## src/rtl/multi_channel_one_shot.sv

```systemverilog
// ---------------------------------------------------------------------------
// multi_channel_one_shot
//
// Purpose:
//   N-channel clocked one-shot. Each channel synchronises an asynchronous
//   input, watches for a selectable edge (off / rising / falling / both) and
//   emits a pulse PULSE_WIDTH clock cycles long for every accepted edge.
//   Used as the shared front end for buttons, paddle switches and sync
//   strobes.
//
// Optional feature:
//   ONESHOT_DEBOUNCE_EN - when defined, a per-channel debounce filter sits
//   between the synchroniser and the edge detector. The filtered level only
//   follows the input after it has differed for DEBOUNCE_CYC consecutive
//   cycles. Left undefined, there is no filter and DEBOUNCE_CYC is only
//   folded into the arming delay calculation (with a zero weight).
//
// Ports:
//   CLOCK         in   1           system clock, all logic on posedge
//   Reset         in   1           synchronous, active-high
//   InputPulse    in   CHANNELS    asynchronous inputs, one bit per channel
//   Mode          in   2*CHANNELS  Mode[2ch+1:2ch]: 00 off, 01 rise, 10 fall, 11 both
//   ClearOverrun  in   CHANNELS    level-sensitive clear of sticky Overrun
//   OneShot       out  CHANNELS    registered pulse outputs
//   Busy          out  CHANNELS    registered, high while the pulse counter is nonzero
//   Overrun       out  CHANNELS    sticky, edge seen during an active pulse (RETRIGGER=0)
// ---------------------------------------------------------------------------
module multi_channel_one_shot #(
  parameter int CHANNELS     = 4,
  parameter int SYNC_STAGES  = 2,
  parameter int PULSE_WIDTH  = 1,
  parameter int RETRIGGER    = 0,
  parameter int DEBOUNCE_CYC = 16
) (
  input  logic                  CLOCK,
  input  logic                  Reset,
  input  logic [CHANNELS-1:0]   InputPulse,
  input  logic [2*CHANNELS-1:0] Mode,
  input  logic [CHANNELS-1:0]   ClearOverrun,
  output logic [CHANNELS-1:0]   OneShot,
  output logic [CHANNELS-1:0]   Busy,
  output logic [CHANNELS-1:0]   Overrun
);

`ifdef ONESHOT_DEBOUNCE_EN
  localparam int DEBOUNCE_ON = 1;
`else
  localparam int DEBOUNCE_ON = 0;
`endif

  localparam int CW = $clog2(PULSE_WIDTH + 1);
  localparam logic [CW-1:0] PW_VAL = CW'(PULSE_WIDTH);
  localparam int ARM_CYCLES = SYNC_STAGES + 1 + DEBOUNCE_ON * DEBOUNCE_CYC;
  localparam int AW = $clog2(ARM_CYCLES + 1);

  logic [SYNC_STAGES-1:0] syncChain [CHANNELS];
  logic [CHANNELS-1:0]    syncOut;
  logic [CHANNELS-1:0]    edgeLevel;
  logic [CHANNELS-1:0]    prevLevel;
  logic [CHANNELS-1:0]    edgeHit;
  logic [CHANNELS-1:0]    overrunSet;
  logic [CW-1:0]          cnt [CHANNELS];
  logic [CW-1:0]          cntNext [CHANNELS];
  logic [AW-1:0]          armCnt;
  logic                   armed;

  // Synchroniser chain per channel. Bit 0 takes the raw input and each
  // posedge shifts it one stage towards the MSB, which is the synchronised
  // level. Written as a shift so a single-stage chain needs no special case.
  always_ff @(posedge CLOCK) begin
    for (int ch = 0; ch < CHANNELS; ch++) begin
      if (Reset) begin
        syncChain[ch] <= '0;
      end else begin
        syncChain[ch] <= (syncChain[ch] << 1) | SYNC_STAGES'(InputPulse[ch]);
      end
    end
  end

  // Pick the synchronised level out of each chain.
  always_comb begin
    syncOut = '0;
    for (int ch = 0; ch < CHANNELS; ch++) begin
      syncOut[ch] = syncChain[ch][SYNC_STAGES-1];
    end
  end

`ifdef ONESHOT_DEBOUNCE_EN
  localparam int DW = $clog2(DEBOUNCE_CYC + 1);

  logic [DW-1:0]       dbCnt [CHANNELS];
  logic [CHANNELS-1:0] filtLevel;

  // Debounce filter. The counter tracks how many consecutive cycles the
  // synchronised input has disagreed with the filtered level; any cycle of
  // agreement (a glitch ending) throws the count away. Only a full run of
  // DEBOUNCE_CYC disagreeing cycles moves the filtered level.
  always_ff @(posedge CLOCK) begin
    for (int ch = 0; ch < CHANNELS; ch++) begin
      if (Reset) begin
        dbCnt[ch]     <= '0;
        filtLevel[ch] <= 1'b0;
      end else if (syncOut[ch] != filtLevel[ch]) begin
        if (dbCnt[ch] == DW'(DEBOUNCE_CYC - 1)) begin
          filtLevel[ch] <= syncOut[ch];
          dbCnt[ch]     <= '0;
        end else begin
          dbCnt[ch] <= dbCnt[ch] + DW'(1);
        end
      end else begin
        dbCnt[ch] <= '0;
      end
    end
  end

  assign edgeLevel = filtLevel;
`else
  assign edgeLevel = syncOut;
`endif

  // Arming after reset. The synchroniser (and filter, if present) starts at
  // zero, so a level already high at reset would otherwise look like a
  // rising edge once it propagates. Edges are ignored until the pipeline
  // has had time to fill and prevLevel has caught up with it.
  always_ff @(posedge CLOCK) begin
    if (Reset) begin
      armCnt <= '0;
      armed  <= 1'b0;
    end else begin
      if (!armed) begin
        armCnt <= armCnt + AW'(1);
      end
      if (armCnt == AW'(ARM_CYCLES - 1)) begin
        armed <= 1'b1;
      end
    end
  end

  // Previous level register for the edge detector. It runs during arming
  // too, which is what lets a level present at reset settle silently.
  always_ff @(posedge CLOCK) begin
    if (Reset) begin
      prevLevel <= '0;
    end else begin
      prevLevel <= edgeLevel;
    end
  end

  // Edge detection and pulse counter next-state. An edge on an idle channel
  // loads the full width. An edge on an active channel, including its last
  // cycle, either reloads the count (RETRIGGER) or is dropped and flagged as
  // an overrun. Mode is used directly and only matters at edge evaluation,
  // so switching a channel off never truncates a pulse already running.
  always_comb begin
    edgeHit    = '0;
    overrunSet = '0;
    for (int ch = 0; ch < CHANNELS; ch++) begin
      cntNext[ch] = cnt[ch];
      edgeHit[ch] = armed &
                    (((edgeLevel[ch] & ~prevLevel[ch]) & Mode[2*ch]) |
                     ((~edgeLevel[ch] & prevLevel[ch]) & Mode[2*ch+1]));
      if (edgeHit[ch]) begin
        if ((cnt[ch] == '0) || (RETRIGGER != 0)) begin
          cntNext[ch] = PW_VAL;
        end else begin
          cntNext[ch]    = cnt[ch] - CW'(1);
          overrunSet[ch] = 1'b1;
        end
      end else if (cnt[ch] != '0) begin
        cntNext[ch] = cnt[ch] - CW'(1);
      end
    end
  end

  // Counter and output registers. OneShot and Busy are registered from the
  // next counter value so they line up with the counter being nonzero. A
  // new overrun outranks a clear requested in the same cycle.
  always_ff @(posedge CLOCK) begin
    for (int ch = 0; ch < CHANNELS; ch++) begin
      if (Reset) begin
        cnt[ch]     <= '0;
        OneShot[ch] <= 1'b0;
        Busy[ch]    <= 1'b0;
        Overrun[ch] <= 1'b0;
      end else begin
        cnt[ch]     <= cntNext[ch];
        OneShot[ch] <= (cntNext[ch] != '0);
        Busy[ch]    <= (cntNext[ch] != '0);
        Overrun[ch] <= overrunSet[ch] | (Overrun[ch] & ~ClearOverrun[ch]);
      end
    end
  end

endmodule

```

## config.mk

```make
export PLATFORM = ihp-sg13g2
export DESIGN_NAME = multi_channel_one_shot
export DESIGN_NICKNAME = d
export VERILOG_FILES = /design/src/rtl/multi_channel_one_shot.sv
export SDC_FILE = /design/constraint.sdc
export NUM_CORES = 1
export LEC_CHECK = 0
export BUFFER_PORTS_ARGS = -buffer_cell sg13g2_buf_2
export CAP_MARGIN = 20
export CORE_AREA = 20 20 83 86
export CTS_CLUSTER_SIZE = 6
export DETAILED_ROUTE_END_ITERATION = 10
export DIE_AREA = 0 0 103 106
export PLACE_DENSITY = 0.66
export SYNTH_ARGS = -nofsm -noshare
export SYNTH_HDL_FRONTEND = slang
export SYNTH_SLANG_ARGS = --single-unit
export TNS_END_PERCENT = 20
```

## constraint.sdc

```tcl
create_clock -name CLOCK -period 0.8 [get_ports CLOCK]
set_input_delay 0 -clock CLOCK [delete_from_list [all_inputs] [get_ports CLOCK]]
set_output_delay 0 -clock CLOCK [all_outputs]
set_load 0.05 [all_outputs]
```

==> out/results.ini <==
[status]
status = finished, final reports clean

[power_and_ir_drop]
clockPowerShare = 0.167
p_switching_mw = 0.319
power_density_nw_per_um2 = 963
p_leak_nw = 106
p_int_mw = 1.84
power.share.sequential = 0.756
power_frac_comb = 0.076
irDropWorstVdd_v = 0.00849
switching_share = 0.148

[cells_and_area]
layout.cells.non_filler = 145
diodes = 0
nFillCells = 207
layout-drive-gt1-share = 0.255
finalCoreUtilization = 0.593
fin_nets = 164
multi_input_comb_area_um2 = 472
regArea_um2 = 1130
area_delta_synth_final_pct = 31.8

[global_routing]
grt_max_degree = 9
globalRoute.totalOverflow = 0
grt_pass1_vias = 653
grt_pass1_wl_um = 3970
track_usage = 0.0356
antenna_found_initial = 0

[logic_synthesis]
synth-seq-cells = 23
yosysWarningCount = 1
synthCells = 88
yosysUniqueCellTypes = 15
ys_seq_area_frac = 0.664
avgSynthCellArea_um2 = 19.3
syn-cell-area_um2 = 1700

[worst_setup_path]
required_ps = 870
endpoint_kind = flip-flop
crit_start = armed$_SDFFE_PP0P_
r2r_start = armed$_SDFFE_PP0P_
crit_arrival_ps = 750
crit_path_max_fanout = 5
critPathKind = reg -> reg
start_kind = flip-flop

[floorplanning]
die_h_um = 106
io_pins = 30
core_um2 = 3770
die_x_um = 103
dieArea_um2 = 10900
rows = 16
taps = 0
start_util = 0.450

[sta]
drv_fanout = 0
max_freq_mhz = 1480
finalHoldViolCount = 0
fin_skew_ps = 7.74
setup_viol = 0
tightest_slew_ps = 140
tns_ps = 0
timing.slew.headroom = 0.944
finalCritPeriodShare = 0.845
finalCriticalPeriod_ps = 676
maxSlewViolCount = 0
rsz0062_at_grt = no

[clock_network]
cts_tree = built
clock_latency_ps = 200
clk_path_buf_depth = 2
cts.sinks = 23
cts_setup_buffers = 0
h-tree-depth = 2
numCtsBuffers = 5
cts_root_buffer = buf_2
ctsHoldBuffers = 8
cts.reportedPaths.clkPinSlew_ps = 70
cts_resized = 0

[placed_design]
port-buffer-count = 29
dp_cells = 131
gp_congestion = 0.504

[hold_path]
worstHoldStart = Mode[0]
hold_path_class = in -> reg

[detailed_routing]
vias = 638
drtIter0Drc = 36
wl_per_cell_um = 17.7
wirelength_um = 2570
avgViaCountPerCell = 4.40
drc = 0
ant_nets = 0
dr.pass1.iters = 4

[job]
max_cap_violations = 0

-- state kept, by name, summed over array words and instances (netlist names) --
register / count
Overrun: 4
cnt: 1
syncChain: 8
prevLevel: 4
Busy: 3
armed: 1
armCnt: 2
-- layer usage --
layer	wire length [µm]	global-route usage	up-vias
Metal2	1460	0.0901	255
Metal4	0	0	0
Metal5	0	0	-
Metal1	-	-	383
Metal3	1110	0.0573	0
-- worst paths after layout --
kind | end | slack [ps] | cells past startpoint
worst min register to register | syncChain[0][1]$_SDFF_PP0_ | 270 | 1
worst max register to register | Overrun[3]$_SDFF_PP0_ | 120 | 3
worst min-delay path | Busy[0]$_SDFF_PP0_ | 10 | 3
worst max-delay path | Overrun[3]$_SDFF_PP0_ | 120 | 3
-- metrics by stage --
stage	cell area [µm²]	worst slack, ps	hold WS, ps	total power, mW
after floorplan	1860	222	90.0	1.76
after global placement	2060	173	153	1.80
after detailed placement	2060	151	155	1.80
after CTS	2240	121	5.75	2.17
after global routing	2240	58.3	11.8	2.23
final	2240	124	14.9	2.16
-- worst max-delay path, stage by stage (launching register included) --
cell and delay [ps]:
dfrbpq_1 230, nor2b_2 160, nand2_1 70, o21ai_1 80
-- area by class of cell --
class                      instances  share of cell area
sequential                        23               0.503
multi-input combinational         53               0.211
timing repair buffer              39               0.186
tie                               23              0.0746
clock buffer                       5              0.0203
clock inverter                     1             0.00243
inverter                           1             0.00243
-- cells by family (layout without fill, tap and decap cells) --
logic type      Yosys count  count (layout)  share of synthesized area
other cells               1              23                    0.00427
compound gates            9               9                     0.0523
simple gates             43              43                      0.217
flops                    23              23                      0.664
xor+xnor                  1               1                    0.00855
buf+inv                  11              46                     0.0545
-- power groups by stage --
stage,registers [mW],clock network [mW],logic (mW)
after detailed placement,1.66,0,0.140
after CTS,1.63,0.376,0.164
after global routing,1.63,0.417,0.182
after global placement,1.66,0,0.139
final,1.63,0.361,0.165
after floorplan,1.66,0,0.101
-- cells in the final DEF (no fill, tap or decap) --
cell / netlist / layout
xnor2_1: 1 / 1
nor2b_2: 1 / 1
nand2b_1: 1 / 1
buf_4: 2 / 1
nor2b_1: 22 / 22
dfrbpq_1: 23 / 23
dlygate4sd3_1: 0 / 8
a21oi_1: 1 / 1
nand2_1: 8 / 8
tiehi: 1 / 23
nor2_1: 6 / 6
o21ai_1: 4 / 4
a22oi_1: 4 / 4
nor3_1: 5 / 5
inv_1: 1 / 2
buf_2: 0 / 35
-- synthesized netlist by cell type, drive strengths merged --
cell,number,area share
a21oi,1,0.0053
buf,10,0.051
dfrbpq,23,0.66
inv,1,0.0032
nand2,8,0.034
nand2b,1,0.0053
a22oi,4,0.026
xnor2,1,0.0085
tiehi,1,0.0043
nor2,6,0.026
nor3,5,0.027
o21ai,4,0.021
nor2b,23,0.13
Note: power is estimated with default switching activity, not from simulation.
